**config.mk**
```make
export PLATFORM = asap7
export DESIGN_NAME = mvu_pe_acc_flat
export DESIGN_NICKNAME = d
export VERILOG_FILES = /design/src/rtl/mvau_defn.sv /design/src/rtl/mvu_pe_acc_if.sv /design/src/rtl/mvu_pe_adders.sv /design/src/rtl/mvu_pe_acc.sv /design/src/flat_wrapper.sv
export SDC_FILE = /design/constraint.sdc
export NUM_CORES = 1
export LEC_CHECK = 0
export BUFFER_PORTS_ARGS = -buffer_cell BUFx3_ASAP7_75t_R
export CORE_MARGIN = 0.75
export CORE_UTILIZATION = 59
export CORNER = TC
export DETAILED_ROUTE_END_ITERATION = 10
export GPL_TIMING_DRIVEN = 0
export PLACE_DENSITY = 0.94
export SYNTH_ARGS = -nofsm -noshare
export SYNTH_HDL_FRONTEND = slang
export SYNTH_SLANG_ARGS = --single-unit
```
**constraint.sdc**
```tcl
# times in ps, capacitances in fF
create_clock -name clk -period 450 [get_ports clk]
set_input_delay 45 -clock clk [delete_from_list [all_inputs] [get_ports clk]]
set_output_delay 45 -clock clk [all_outputs]
set_load 0.5 [all_outputs]
```
**src/rtl/mvau_defn.sv**
```systemverilog
// rtl/mvau_defn.sv - shared widths and helpers for the MVU processing element
// Purpose: default PE geometry and adder-tree growth helper.
// Ports: none (package).
package mvau_defn;

  localparam int SIMD_DEF  = 4;   // product lanes per beat
  localparam int SF_DEF    = 3;   // beats per output (synapse fold)
  localparam int TDSTI_DEF = 4;   // signed product lane width
  localparam int TDST_DEF  = 16;  // accumulator / output width

  // Extra bits a full reduction of simd signed lanes can grow by.
  function automatic int tree_growth(input int simd);
    return $clog2(simd);
  endfunction

endpackage

```
**src/rtl/mvu_pe_acc_if.sv**
```systemverilog
// rtl/mvu_pe_acc_if.sv - beat input and result output handshake bundle
// Purpose: groups the product-beat stream and the result stream of the PE accumulator.
// Ports: in_v/in_rdy/in_simd (beat stream), out_v/out_rdy/out (result stream).
//   master: producer of beats and consumer of results; slave: the accumulator.
interface mvu_pe_acc_if
  import mvau_defn::*;
#(
  parameter int SIMD  = SIMD_DEF,
  parameter int TDstI = TDSTI_DEF,
  parameter int TDst  = TDST_DEF
);

  logic                  in_v;
  logic                  in_rdy;
  logic [SIMD*TDstI-1:0] in_simd;
  logic                  out_v;
  logic                  out_rdy;
  logic [TDst-1:0]       out;

  modport master (
    output in_v, in_simd, out_rdy,
    input  in_rdy, out_v, out
  );

  modport slave (
    input  in_v, in_simd, out_rdy,
    output in_rdy, out_v, out
  );

endinterface

```
**src/rtl/mvu_pe_adders.sv**
```systemverilog
// rtl/mvu_pe_adders.sv - registered signed reduction of SIMD product lanes
// Purpose: sums SIMD signed lanes into one TDst-bit partial sum, 1-cycle latency.
// Ports: clk, rst (sync, active-high), en (stage advance), in_v/in_simd (beat),
//   s1_v/s1_sum (registered valid and partial sum; both hold while !en).
module mvu_pe_adders
  import mvau_defn::*;
#(
  parameter int SIMD  = SIMD_DEF,
  parameter int TDstI = TDSTI_DEF,
  parameter int TDst  = TDST_DEF
) (
  input  logic                  clk,
  input  logic                  rst,
  input  logic                  en,
  input  logic                  in_v,
  input  logic [SIMD*TDstI-1:0] in_simd,
  output logic                  s1_v,
  output logic [TDst-1:0]       s1_sum
);

  // The tree is summed at its exact growth width, then sign-extended to TDst,
  // so no intermediate can overflow before reaching the accumulator.
  localparam int SUM_W = TDstI + tree_growth(SIMD);

  logic signed [TDstI-1:0] lane;
  logic signed [SUM_W-1:0] sum;

  always_comb begin
    sum  = '0;
    lane = '0;
    for (int i = 0; i < SIMD; i++) begin
      lane = in_simd[i*TDstI +: TDstI];
      sum  = sum + SUM_W'(lane);
    end
  end

  always_ff @(posedge clk) begin
    if (rst) begin
      s1_v   <= 1'b0;
      s1_sum <= '0;
    end else if (en) begin
      s1_v   <= in_v;
      s1_sum <= TDst'(sum);
    end
  end

endmodule

```
**src/rtl/mvu_pe_acc.sv**
```systemverilog
// rtl/mvu_pe_acc.sv - accumulation stage of a matrix-vector PE
// Purpose: reduces each SIMD beat, accumulates SF beats, presents the dot product
//   with valid/ready backpressure. Arithmetic wraps modulo 2^TDst.
// Ports: clk, rst (sync, active-high), bus (slave side of mvu_pe_acc_if).
module mvu_pe_acc
  import mvau_defn::*;
#(
  parameter int SIMD  = SIMD_DEF,
  parameter int SF    = SF_DEF,
  parameter int TDstI = TDSTI_DEF,
  parameter int TDst  = TDST_DEF
) (
  input  logic        clk,
  input  logic        rst,
  mvu_pe_acc_if.slave bus
);

  localparam int               CNT_W    = (SF > 1) ? $clog2(SF) : 1;
  localparam logic [CNT_W-1:0] CNT_LAST = CNT_W'(SF - 1);

  logic             en;
  logic             s1_v;
  logic [TDst-1:0]  s1_sum;
  logic [TDst-1:0]  acc;
  logic [TDst-1:0]  out_q;
  logic             out_v_q;
  logic [CNT_W-1:0] sf_cnt;

  // The whole pipeline advances only when the output register can take or
  // has handed off its result; this single enable is also the input ready.
  assign en          = !out_v_q || bus.out_rdy;
  assign bus.in_rdy  = en;
  assign bus.out_v   = out_v_q;
  assign bus.out     = out_q;

  mvu_pe_adders #(
    .SIMD  (SIMD),
    .TDstI (TDstI),
    .TDst  (TDst)
  ) u_adders (
    .clk     (clk),
    .rst     (rst),
    .en      (en),
    .in_v    (bus.in_v),
    .in_simd (bus.in_simd),
    .s1_v    (s1_v),
    .s1_sum  (s1_sum)
  );

  always_ff @(posedge clk) begin
    if (rst) begin
      acc     <= '0;
      sf_cnt  <= '0;
      out_q   <= '0;
      out_v_q <= 1'b0;
    end else begin
      // A handed-off result drops valid; a fresh load below overrides this.
      if (out_v_q && bus.out_rdy) begin
        out_v_q <= 1'b0;
      end
      if (en && s1_v) begin
        if (sf_cnt == CNT_LAST) begin
          out_q   <= acc + s1_sum;
          out_v_q <= 1'b1;
          acc     <= '0;
          sf_cnt  <= '0;
        end else begin
          acc     <= acc + s1_sum;
          sf_cnt  <= sf_cnt + CNT_W'(1);
        end
      end
    end
  end

endmodule

```
**src/flat_wrapper.sv**
```systemverilog
// flat-port wrapper written by rule: the top's interface ports become plain ports
module mvu_pe_acc_flat import mvau_defn::*;
#(
  parameter int SIMD  = SIMD_DEF,
  parameter int SF    = SF_DEF,
  parameter int TDstI = TDSTI_DEF,
  parameter int TDst  = TDST_DEF
)
  (clk, rst, bus_in_v, bus_in_simd, bus_out_rdy, bus_in_rdy, bus_out_v, bus_out);
  mvu_pe_acc_if #(.SIMD(SIMD), .TDstI(TDstI), .TDst(TDst)) bus_i ();
  input  logic clk;
  input  logic rst;
  input wire logic [$bits(bus_i.in_v)-1:0] bus_in_v;
  input wire logic [$bits(bus_i.in_simd)-1:0] bus_in_simd;
  input wire logic [$bits(bus_i.out_rdy)-1:0] bus_out_rdy;
  output wire logic [$bits(bus_i.in_rdy)-1:0] bus_in_rdy;
  output wire logic [$bits(bus_i.out_v)-1:0] bus_out_v;
  output wire logic [$bits(bus_i.out)-1:0] bus_out;
  assign bus_i.in_v = bus_in_v;
  assign bus_i.in_simd = bus_in_simd;
  assign bus_i.out_rdy = bus_out_rdy;
  assign bus_in_rdy = bus_i.in_rdy;
  assign bus_out_v = bus_i.out_v;
  assign bus_out = bus_i.out;
  mvu_pe_acc #(.SIMD(SIMD), .SF(SF), .TDstI(TDstI), .TDst(TDst)) u_core (.clk(clk), .rst(rst), .bus(bus_i));
endmodule
```
# Yosys cells after proc, flatten, opt, wreduce, memory -nomap -nowiden
# Index checks and enable logic that the tools add are counted.
# op_classes
add_sub_neg	5
eq_ne	1
muxes	5
n_reduce_logical	5
# op_table
op	n
$add A16 B16 Y16	1
$mux W16	1
$add A5 B4 Y6	1
$add A6 B4 Y6	1
$add A4 B4 Y5	1
$mux W1	3
$add A2 B1 Y2 const B	1
$eq A2 B2 Y1 const B	1
$logic_and A1 B1 Y1	2
$mux W2	1
$reduce_and A2 Y1	1
$logic_not A1 Y1	1
$logic_or A1 B1 Y1	1
# word_totals
reg_bits	42
in_bits	20
output_inout_bits	18
wordCells	22

# Longest topological paths before layout
# Gate-level depths: netlist (run 1).
# logic_depth
ltp_word	4
depth_mapped	10
ltp_nobuf	10

# Hierarchy
# From an unflattened synthesis (run 1), not the netlist that was laid out.
# hier_totals
cells_unflattened	412
area_unflattened_um2	48.756
# modules_own_cells
module	instances	cells_per_inst	area_per_inst_um2	seq_area_each_um2
mvu_pe_acc	1	330	39.060	10.206
mvu_pe_adders	1	82	9.696	2.041

# Worst setup path after synthesis (run 1)
# Ideal clock, no wire load.
# synth_timing
path_type	input to register
start	input bus_in_simd[5]
end	register u_core.u_adders.s1_sum[4]
setup_ps	20.1
t_arrival_ps	362.8
slack_ps	67.1
path_stages	10
path_buffers	0
path_cell_list	FAx1 -> INVx1 -> FAx1 -> NOR2x1 -> FAx1 -> INVx1 -> FAx1 -> XOR2x2 -> XNOR2x2 -> OA211x2
# synth_between
elab_chain_cells	3
# synth_lines
item	line	text
start, declared	flat_wrapper.sv:14	input wire logic [$bits(bus_i.in_simd)-1:0] bus_in_simd;
$add A4 B4 Y5	mvu_pe_adders.sv:33	sum = sum + SUM_W'(lane);
$add A5 B4 Y6	mvu_pe_adders.sv:33	
$add A6 B4 Y6	mvu_pe_adders.sv:33	
end signal, assigned	mvu_pe_adders.sv:43	s1_sum <= TDst'(sum);
end, declared	mvu_pe_adders.sv:18	output logic [TDst-1:0] s1_sum
# No other way between the ends.
# A chain may end at the register's enable or synchronous reset.

# Final worst setup path (run 1)
# layout_timing
start	register u_core.u_adders.s1_sum[0]
end	register u_core.acc[14]
# layout_between
elab_chain_cells	2
# layout_lines
item	line	text
$add A16 B16 Y16	mvu_pe_acc.sv:68	acc <= acc + s1_sum;
$mux W16	mvu_pe_acc.sv:62	if (sf_cnt == CNT_LAST) begin
end signal, assigned	mvu_pe_acc.sv:68	
end, declared	mvu_pe_acc.sv:24	logic [TDst-1:0] acc;
# No other way between the ends.

==> qor.txt, run 1 <==
Post-CTS Setup Bufs: 0
CP Data Arrival Time: 432 ps
cell count after synthesis: 353
largest net degree at the start of global routing: 14
initial DRC count: 63
syn nets: 382
H-tree lvl count: 2
die area: 102 um2
post-synthesis register bit count: 42
startpoint types: flop
CTS tree: built
# resized after CTS: 0
status: finished, final reports clean
DRT Wirelength: 805 um
# IOs: 38
Final Slew Violations: 0
share of the synthesized area in the top cell type: 27.9%
maximum clock path buffer count: 2
# hold bufs at CTS: 0
Worst Clk Skew: 7.30 ps
crit share post-route: 85.6%
RSZ-0062 raised after global routing: false
port buffer count: 37
Worst EP required: 497 ps
top_reg_cell synth: DFFHQNx1
CP Max Fanout: 7
placed standard-cell area: 48.9 um2
proportion of synthesized chip area in sequential cells: 27.9%
number of global-route vias before repair: 3161
Root Driver: BUFx2
Max Cap Viol: 0
Ys Warns: 1
Starting Density: 61.0%
drt wl/cell: 1.75 um
Layout fillers: 359
leading post-synthesis cells by cell area: DFFHQNx1 28%, XNOR2x2 6.6%, NAND2x1 6.2%
Die W: 10.1 um
total gr overflow: 0
Lkg Pwr: 0.0463 uW
Final ANT Viol Nets: 0
top cell type by total area after synthesis: DFFHQNx1
Final Hold Fails: 0
Placeable Area: 71.9 um2
nets: 426
Worst-path clk slew: 44 ps
Worst slew margin: 76.6%
Final Setup Violations: 0
GRT Overall Usage: 10.3%
Least-Margin Pin Slew: 75.0 ps
first-pass GRT wire length: 1350 um
final instance area: 50.0 um2
cell area after synthesis: 43.9 um2
Clk Latency, worst-skew pair: 58 ps
Worst Hold Class: in2reg
async set-or-reset flop fraction in the synthesized netlist: 0%
fmax: 2600 MHz
Rows: 31
total number of vias: 3125
WHS: 9.69 ps
Worst VDD drop: 2.31 mV
Residual DRC: 0
area delta synth->final: 14.1%
drt first pass iters: 6
die span in y: 10.1 um
CP endpoint kind: flop
critical path class: reg2reg
Final TNS setup: 0 ps
CTS Buf Count: 5
n_diodes: 0
gpl congestion: 0.590
post-synth cell types: 37
vias per cell: 6.79
pwr dens: 7510 nW/um2
Final Critical Period: 385 ps
CTS sink cnt: 42
Detail Placement HPWL: 606 um
share of layout cells above drive strength 1: 40.2%
syn avg cell area: 0.124 um2
## report_power, final
group / total, uW / switching [uW] / internal [uW]
sequential: 136 / 11.5 / 125
clock: 85.2 / 38.6 / 46.6
combinational: 155 / 72.4 / 82.2
total: 376 / 123 / 253
## per-layer routing
metal,share of wire [%],routed length (um),vias to the layer above,track usage [%]
M6,0,0,0,0
M2,35,279,1664,20.6
M1,-,-,1254,-
M7,0,0,-,0
M5,3.6,29,0,3.43
M3,53,428,179,23.2
M4,8.4,68,28,2.56
## synthesized netlist by cell type (10+ instances only)
master     n
BUFx2     11
AND4x1    10
XNOR2x2   18
DFFHQNx1  42
AO21x1    14
NOR2x1    19
AND3x1    19
OA211x2   14
BUFx3     11
XOR2x2    12
INVx1     50
NAND2x1   31
OA21x2    17
OR3x1     10
## state kept, by name, indices dropped and copies added (netlist names)
register,flops
u_core.acc,16
u_core.bus.out,16
u_core.u_adders.s1_sum,6
u_core.sf_cnt,2
u_core.bus.out_v,1
u_core.u_adders.s1_v,1
## layout make-up
type | instances | area, um2 | share of cell area [%]
plain buffers | 24 | 2.06 | 4.11
well taps | 62 | 1.81 | 3.61
repair buffers | 37 | 3.24 | 6.47
flip-flops and latches | 42 | 12.2 | 24.5
inverters | 50 | 2.19 | 4.37
multi-input cells | 237 | 27.4 | 54.7
clock buffers | 8 | 1.12 | 2.24
## through the flow
| step | power [uW] | utilization [%] | worst slack (ps) | cells |
|---|---|---|---|---|
| global placement | 292 | 68.1 | 37.1 | 452 |
| CTS | 376 | 69.6 | 67.2 | 460 |
| global route | 387 | 69.6 | 57.1 | 460 |
| finish | 376 | 69.6 | 64.8 | 460 |
| floorplan | 277 | - | 67.1 | 353 |
| detailed placement | 295 | 68.1 | 28.2 | 452 |
## final timing paths
path         cells after the start                   end  slack (ps)                       from
max                             10        u_core.acc[14]          65  u_core.u_adders.s1_sum[0]
min                              2  u_core.u_adders.s1_v          10                   bus_in_v
max reg2reg                     10        u_core.acc[14]          65  u_core.u_adders.s1_sum[0]
min reg2reg                      1        u_core.acc[12]          64             u_core.acc[12]
## worst max-delay path, stage by stage (launching register included)
cell	delay [ps]
DFFHQNx1	79
NOR2x1	25
FAx1	36
MAJx2	33
MAJx2	29
OA21x2	24
BUFx3	24
OA31x2	33
XNOR2x2	30
AND3x1	29
OA31x2	30
## layout by cell type, fill, tap and decap left out, drive strengths merged, types with 7 or more instances in the layout
master	instances
OA21	17
OA211	14
XOR2	12
AOI21	7
AO21	14
BUF	69
OR3	10
AND3	20
AND4	10
AND2	9
XNOR2	19
NOR2	19
DFFHQN	42
NAND2	31
INV	50
FA	9
## kinds of logic after synthesis
| group | after synthesis | share of synthesized area, % |
|---|---|---|
| AOI/OAI and AO/OA | 76 | 20.8 |
| buffers and inverters | 74 | 9.67 |
| adders and majority gates | 15 | 5.98 |
| xor gates and xnor gates | 31 | 11.4 |
| and+or+nand+nor | 115 | 24.3 |
| DFF | 42 | 27.9 |
Note: power is estimated with default switching activity, not from simulation.
==> run 2, diff against run 1 <==
Settings changed: CORE_UTILIZATION 59 to 25, CTS_CLUSTER_DIAMETER from default to 40, PLACE_DENSITY 0.94 to 0.55.
==> run 2 against run 1 <==
Compared with the run above: clock power fell by 15%; sequential share of layout area fell by 0.37 points; clock skew fell by 2.2 ps; sequential power barely moved; worst hold slack improved by 3.0 ps; largest cell class unchanged; die area rose by 110%.
==> qor.txt, run 2 (same netlist as run 1, synthesis figures left out) <==
status: finished, final reports clean
initial DRC count: 65 (+3.2%)
H-tree lvl count: 2 (unchanged)
critical path class: reg2reg
Final TNS setup: 0 ps (unchanged)
Slowest-stage cell, CP: DFFHQNx1
CTS sink cnt: 42 (unchanged)
die area: 217 um2 (+110%)
fmax: 2600 MHz (about the same)
share of layout cells above drive strength 1: 40.2% (unchanged)
# resized after CTS: 0 (unchanged)
cell chain of the critical path: NOR2x1 > FAx1 > MAJx2 > MAJx2 > OA21x2 > BUFx3 > OA31x2 > XNOR2x2 > NOR3x1 > OA31x2
Root Driver: BUFx4
die span in y: 14.7 um (+46%)
Least-Margin Pin Slew: 74.4 ps (-0.628 ps)
CTS Buf Count: 5 (unchanged)
Final ANT Viol Nets: 0 (unchanged)
Final Critical Period: 385 ps (-0.183 ps)
Worst VDD drop: 1.23 mV (-47%)
Worst slew margin: 76.8% (+0.20 points)
Worst Hold Class: in2reg
Starting Density: 25.6% (-35 points)
Setup WS post-layout: 65.0 ps (+0.183 ps)
GRT Overall Usage: 5.16% (-5.2 points)
total gr overflow: 0 (unchanged)
Final Hold Fails: 0 (unchanged)
number of global-route vias before repair: 2919 (-7.7%)
Lkg Pwr: 0.0460 uW (-0.79%)
Post-Place Setup Slack: 34.2 ps (+5.97 ps)
gpl congestion: 0.516 (-13%)
hold_sp: bus_in_v
CP Max Fanout: 7 (unchanged)
Clk Latency, worst-skew pair: 60 ps (+2 ps)
pwr dens: 7150 nW/um2 (-4.9%)
CTS tree: built
Worst Clk Skew: 5.06 ps (-2.24 ps)
Rows: 48 (+55%)
r2r setup slk: 65 ps (about the same)
area delta synth->final: 15.8%
Post-CTS Setup Bufs: 0 (unchanged)
maximum clock path buffer count: 2 (unchanged)
final instance area: 50.8 um2 (+1.5%)
placed standard-cell area: 49.9 um2 (+2.0%)
startpoint types: flop
drt first pass iters: 4 (-2)
total number of vias: 3079 (-1.5%)
Layout fillers: 822 (+130%)
r2r endpoint: u_core.acc[14]
CP Data Arrival Time: 432 ps (about the same)
Worst-path clk slew: 28 ps (-15 ps)
# IOs: 38 (unchanged)
Max Cap Viol: 0 (unchanged)
most common cell after layout, fill and taps aside: INVx1
vias per cell: 6.23 (-8.3%)
RR Startpoint: u_core.u_adders.s1_sum[0]
Residual DRC: 0 (unchanged)
drt wl/cell: 1.79 um (+2.4%)
# hold bufs at CTS: 0 (unchanged)
Final Setup Violations: 0 (unchanged)
Die W: 14.7 um (+46%)
Final Slew Violations: 0 (unchanged)
first-pass GRT wire length: 1420 um (+4.7%)
RSZ-0062 raised after global routing: false
largest net degree at the start of global routing: 15 (+1)
nets: 426 (unchanged)
FF-to-FF path depth: 10 (unchanged)
CP endpoint kind: flop
crit share post-route: 85.6% (about the same)
commonest non-fill, non-tap cells in the layout: 50 x INVx1, 48 x BUFx3, 42 x DFFHQNx1, 31 x NAND2x1
Worst EP required: 497 ps (about the same)
DRT Wirelength: 885 um (+9.9%)
hold path endpoint: u_core.u_adders.s1_v
n_diodes: 0 (unchanged)
Placeable Area: 171 um2 (+140%)
port buffer count: 37 (unchanged)
critical path's largest stage delay: 76 ps (-3 ps)
Detail Placement HPWL: 673 um (+11%)
WHS Path Cells: 2 (unchanged)
==> run 2: cell count changes in the layout (fill, tap and decap cells not counted) <==
cell    delta
INVx3      +1
INVx6      +1
BUFx4f     -1
BUFx4      +5
BUFx24     -1
BUFx2      -5
==> run 2: layer usage <==
| metal | vias to the layer above | routed length [um] | track usage (%) | share of wire (%) |
|---|---|---|---|---|
| M7 | - | 0 | 0 | 0 |
| M6 | 0 | 0 | 0 | 0 |
| M5 | 0 | 8 | 0.796 | 0.90 |
| M4 | 14 | 58 | 1.75 | 6.6 |
| M3 | 114 | 421 | 10.1 | 48 |
| M2 | 1697 | 396 | 12.4 | 45 |
| M1 | 1254 | - | - | - |
==> run 2: how the worst max path moves through the flow <==
stage / endpoint / cells past startpoint / startpoint
after floorplan: u_core.u_adders.s1_sum[4] / 10 / bus_in_simd[5]
after global placement: u_core.u_adders.s1_sum[4] / 11 / bus_in_simd[5]
after detailed placement: u_core.u_adders.s1_sum[4] / 11 / bus_in_simd[5]
after CTS: u_core.acc[14] / 10 / u_core.u_adders.s1_sum[0]
after global routing: u_core.acc[14] / 10 / u_core.u_adders.s1_sum[0]
final: u_core.acc[14] / 10 / u_core.u_adders.s1_sum[0]
==> run 2: power by group <==
group | leakage (uW) | internal (uW) | switching, uW | total (uW)
combinational | 0.0355 | 82.2 | 71.9 | 154
clock | 0.00113 | 32.0 | 40.6 | 72.6
sequential | 0.00930 | 125 | 11.5 | 136
==> run 2: final cells by class <==
type                    instances  area (um2)  share of cell area (%)
plain buffers                  24        2.06                    4.05
inverters                      50        2.19                    4.30
flip-flops and latches         42        12.2                    24.1
well taps                      96        2.80                    5.51
clock inverters                 2       0.190                   0.373
clock buffers                   6       0.714                    1.41
repair buffers                 37        3.24                    6.37
multi-input cells             237        27.4                    53.9
==> run 2: stage by stage <==
| step | power [uW] | std cells | utilization (%) | hold WS (ps) |
|---|---|---|---|---|
| 4_1_cts | 365 | 494 | 29.6 | 12.9 |
| 6_report | 363 | 494 | 29.6 | 12.7 |
| 3_5_place_dp | 296 | 486 | 29.1 | 63.5 |
| 2_1_floorplan | 277 | 353 | - | 58.4 |
| 3_3_place_gp | 295 | 486 | 29.1 | 63.5 |
| 5_1_grt | 377 | 494 | 29.6 | 10.3 |
==> run 2: critical path, delay by kind of cell, from the launching register on <==
family                   cells  cell delay, ps
AND/OR/NAND/NOR              2              43
XOR/XNOR                     1              41
adder cells (fa/ha/maj)      3              99
flip-flops                   1              76
AO/OA/AOI/OAI                3              87
buffers and inverters        1              24
==> run 3, diff against run 2 <==
Settings changed: ABC_AREA from default to 1.
Clock period 450 ps to 500 ps, I/O delays scaled along.
==> run 3 against run 2 <==
Compared with the run above: utilization decreased by 0.32 points; wire length fell by 11%; sequential share of layout area fell by 0.33 points; final cell count is 3.8% higher; setup slack gained 87 ps; flip-flop and latch count did not move; clock skew down 1.5 ps; area after synthesis increased by 0.83%; clock power increased by 18%; non-clock buffer count is 13 lower; highest routed layer unchanged; worst hold slack better by 7.2 ps; register-to-register slack better by 130 ps.
==> qor.txt, run 3 <==
status: finished, final reports clean
pwr dens: 6940 nW/um2 (-3.0%)
first-pass GRT wire length: 1300 um (-8.4%)
syn nets: 400 (+4.7%)
crit share post-route: 69.5%
Final Setup Violations: 0 (unchanged)
Residual DRC: 0 (unchanged)
Final TNS setup: 0 ps (unchanged)
Reg power frac: 34.6% (-3.0 points)
leading post-synthesis cells by cell area: DFFHQNx1 28%, OA21x2 8.3%, AOI21x1 7.9%
# resized after CTS: 0 (unchanged)
multi-input combinational cell area: 27.6 um2 (+0.75%)
Ys Warns: 1 (unchanged)
share of the synthesized area in the top cell type: 27.7% (-0.23 points)
H-tree lvl count: 2 (unchanged)
startpoint types: input port
Worst slew margin: 73.1% (-3.7 points)
cell area after synthesis: 44.2 um2 (+0.83%)
area delta synth->final: 16.4%
Layout Utilization: 29.3% (-0.32 points)
n_diodes: 0 (unchanged)
drt wl/cell: 1.54 um (-14%)
share of power burned in the clock network: 24.0% (+4.0 points)
Layout fillers: 834 (+1.5%)
maximum clock path buffer count: 2 (unchanged)
nets: 443 (+4.0%)
Post-Place Setup Slack: 83.6 ps (+49.4 ps)
Max Cap Viol: 0 (unchanged)
commonest non-fill, non-tap cells in the layout: 70 x INVx1, 42 x DFFHQNx1, 38 x BUFx3, 36 x NOR2x1, 36 x OA21x2
share of layout cells above drive strength 1: 36.9% (-3.3 points)
port buffer count: 36 (-2.7%)
M2 Track Usage GR: 10.8% (-1.6 points)
switch share: 34.3% (+0.12 points)
Non-Filler Instances: 513 (+3.8%)
CTS tree: built
top_reg_cell synth: DFFHQNx1
Worst-path clk slew: 26 ps (-2 ps)
total gr overflow: 0 (unchanged)
CP endpoint kind: flop
gpl congestion: 0.497 (-3.8%)
Final Slew Violations: 0 (unchanged)
Clk Latency, worst-skew pair: 58 ps (-2 ps)
Lkg Pwr: 0.0466 uW (+1.5%)
Worst Hold Class: in2reg
Least-Margin Pin Slew: 86.2 ps (+11.8 ps)
Die W: 14.8 um (+0.37%)
Slowest-stage cell, CP: FAx1
most common library cells after synthesis: 70 x INVx1, 42 x DFFHQNx1, 36 x NOR2x1, 36 x OA21x2, 30 x AOI21x1
Post-Place Cells: 505 (+3.9%)
cell chain of the critical path: BUFx3 > FAx1 > INVx1 > FAx1 > NOR2x1 > FAx1 > INVx1 > MAJx2 > MAJx2 > XOR2x2 > OA21x2
cell count after synthesis: 371 (+5.1%)
grt peak-use layer: M2
Rows: 49 (+2.1%)
critical path class: in2reg
GR Util M3: 9.30% (-0.82 points)
Placeable Area: 176 um2 (+2.5%)
proportion of synthesized chip area in sequential cells: 27.7% (-0.23 points)
WHS: 19.9 ps (+7.19 ps)
Root Driver: BUFx4
post-synthesis register bit count: 42 (unchanged)
total number of vias: 2902 (-5.7%)
Final Hold Fails: 0 (unchanged)
Worst EP required: 546 ps (+50 ps)
power share of the combinational group: 41.4% (-1.0 points)
# hold bufs at CTS: 0 (unchanged)
Switch Pwr: 122 uW (-1.3%)
Post-CTS Setup Bufs: 0 (unchanged)
CTS Buf Count: 5 (unchanged)
Final ANT Viol Nets: 0 (unchanged)
Worst Clk Skew: 3.52 ps (-1.54 ps)
die area: 219 um2 (+0.73%)
vias per cell: 5.66 (-9.2%)
Worst VDD drop: 1.83 mV (+49%)
Final Critical Period: 348 ps
die span in y: 14.8 um (+0.37%)
CTS sink cnt: 42 (unchanged)
M4 GRT Util: 1.33% (-0.41 points)
largest net degree at the start of global routing: 14 (-1)
GRT Overall Usage: 4.71% (-0.45 points)
initial DRC count: 43 (-34%)
Worst path most repeated cell: FAx1
CP Data Arrival Time: 394 ps (-38 ps)
post-synth cell types: 32 (-14%)
async set-or-reset flop fraction in the synthesized netlist: 0% (unchanged)
Starting Density: 25.2% (-0.42 points)
fmax: 2880 MHz
# IOs: 38 (unchanged)
number of global-route vias before repair: 2920 (+0.034%)
top cell type by total area after synthesis: DFFHQNx1
CP Max Fanout: 2 (-5)
most common cell after layout, fill and taps aside: INVx1
register area: 12.2 um2 (unchanged)
Setup WS post-layout: 152 ps (+87.5 ps)
DRT Wirelength: 789 um (-11%)
syn avg cell area: 0.119 um2 (-4.1%)
Internal: 235 uW (-1.8%)
Detail Placement HPWL: 658 um (-2.3%)
drt first pass iters: 2 (-2)
RSZ-0062 raised after global routing: false
most frequent cell after synthesis: INVx1
critical path's largest stage delay: 63 ps (-13 ps)
## run 3: worst max-delay path, delay by kind of cell
family          cells  cell delay (ps)
buf+inv             3               58
fa+ha+maj           5              203
compound gates      1               20
simple gates        1               28
xor+xnor            1               32
## run 3: metrics by stage
| stage | power, uW | area (um2) |
|---|---|---|
| after detailed placement | 277 | 50.2 |
| after CTS | 360 | 51.5 |
| final | 357 | 51.5 |
| after floorplan | 259 | 44.2 |
| after global routing | 371 | 51.5 |
| after global placement | 277 | 50.2 |
## run 3: final cells by class
| cell class | count | area share, % |
|---|---|---|
| timing repair buffer | 36 | 6.11 |
| inverter | 73 | 6.28 |
| clock buffer | 8 | 2.46 |
| buffer | 12 | 2.26 |
| multi-input combinational | 244 | 53.6 |
| sequential | 42 | 23.8 |
| tap | 98 | 5.55 |
## run 3: final timing paths
path | to | slack (ps) | from | cells after the start
min reg2reg | u_core.bus.out[15] | 65 | u_core.bus.out[15] | 2
max reg2reg | u_core.bus.out[14] | 190 | u_core.bus.out_v | 8
max | u_core.u_adders.s1_sum[5] | 152 | bus_in_simd[5] | 11
min | u_core.u_adders.s1_v | 20 | bus_in_v | 2
## run 3: kinds of logic after synthesis
group	synth area share, %
xor gates and xnor gates	12.1
and+or+nand+nor	17.3
DFF	27.7
adders and majority gates	5.04
buffers and inverters	9.95
AOI/OAI and AO/OA	27.9
## run 3: power groups by stage
stage / sequential, uW / combinational (uW) / clock (uW)
3_5_place_dp: 128 / 149 / 0
6_report: 124 / 148 / 85.6
4_1_cts: 124 / 150 / 86.8
2_1_floorplan: 127 / 132 / 0
3_3_place_gp: 128 / 149 / 0
5_1_grt: 125 / 156 / 89.7
## run 3: routing by layer
| metal | wire (um) | vias up |
|---|---|---|
| M1 | - | 1221 |
| M2 | 347 | 1572 |
| M3 | 372 | 92 |
| M4 | 48 | 17 |
| M5 | 21 | 0 |
| M6 | 0 | 0 |
| M7 | 0 | - |
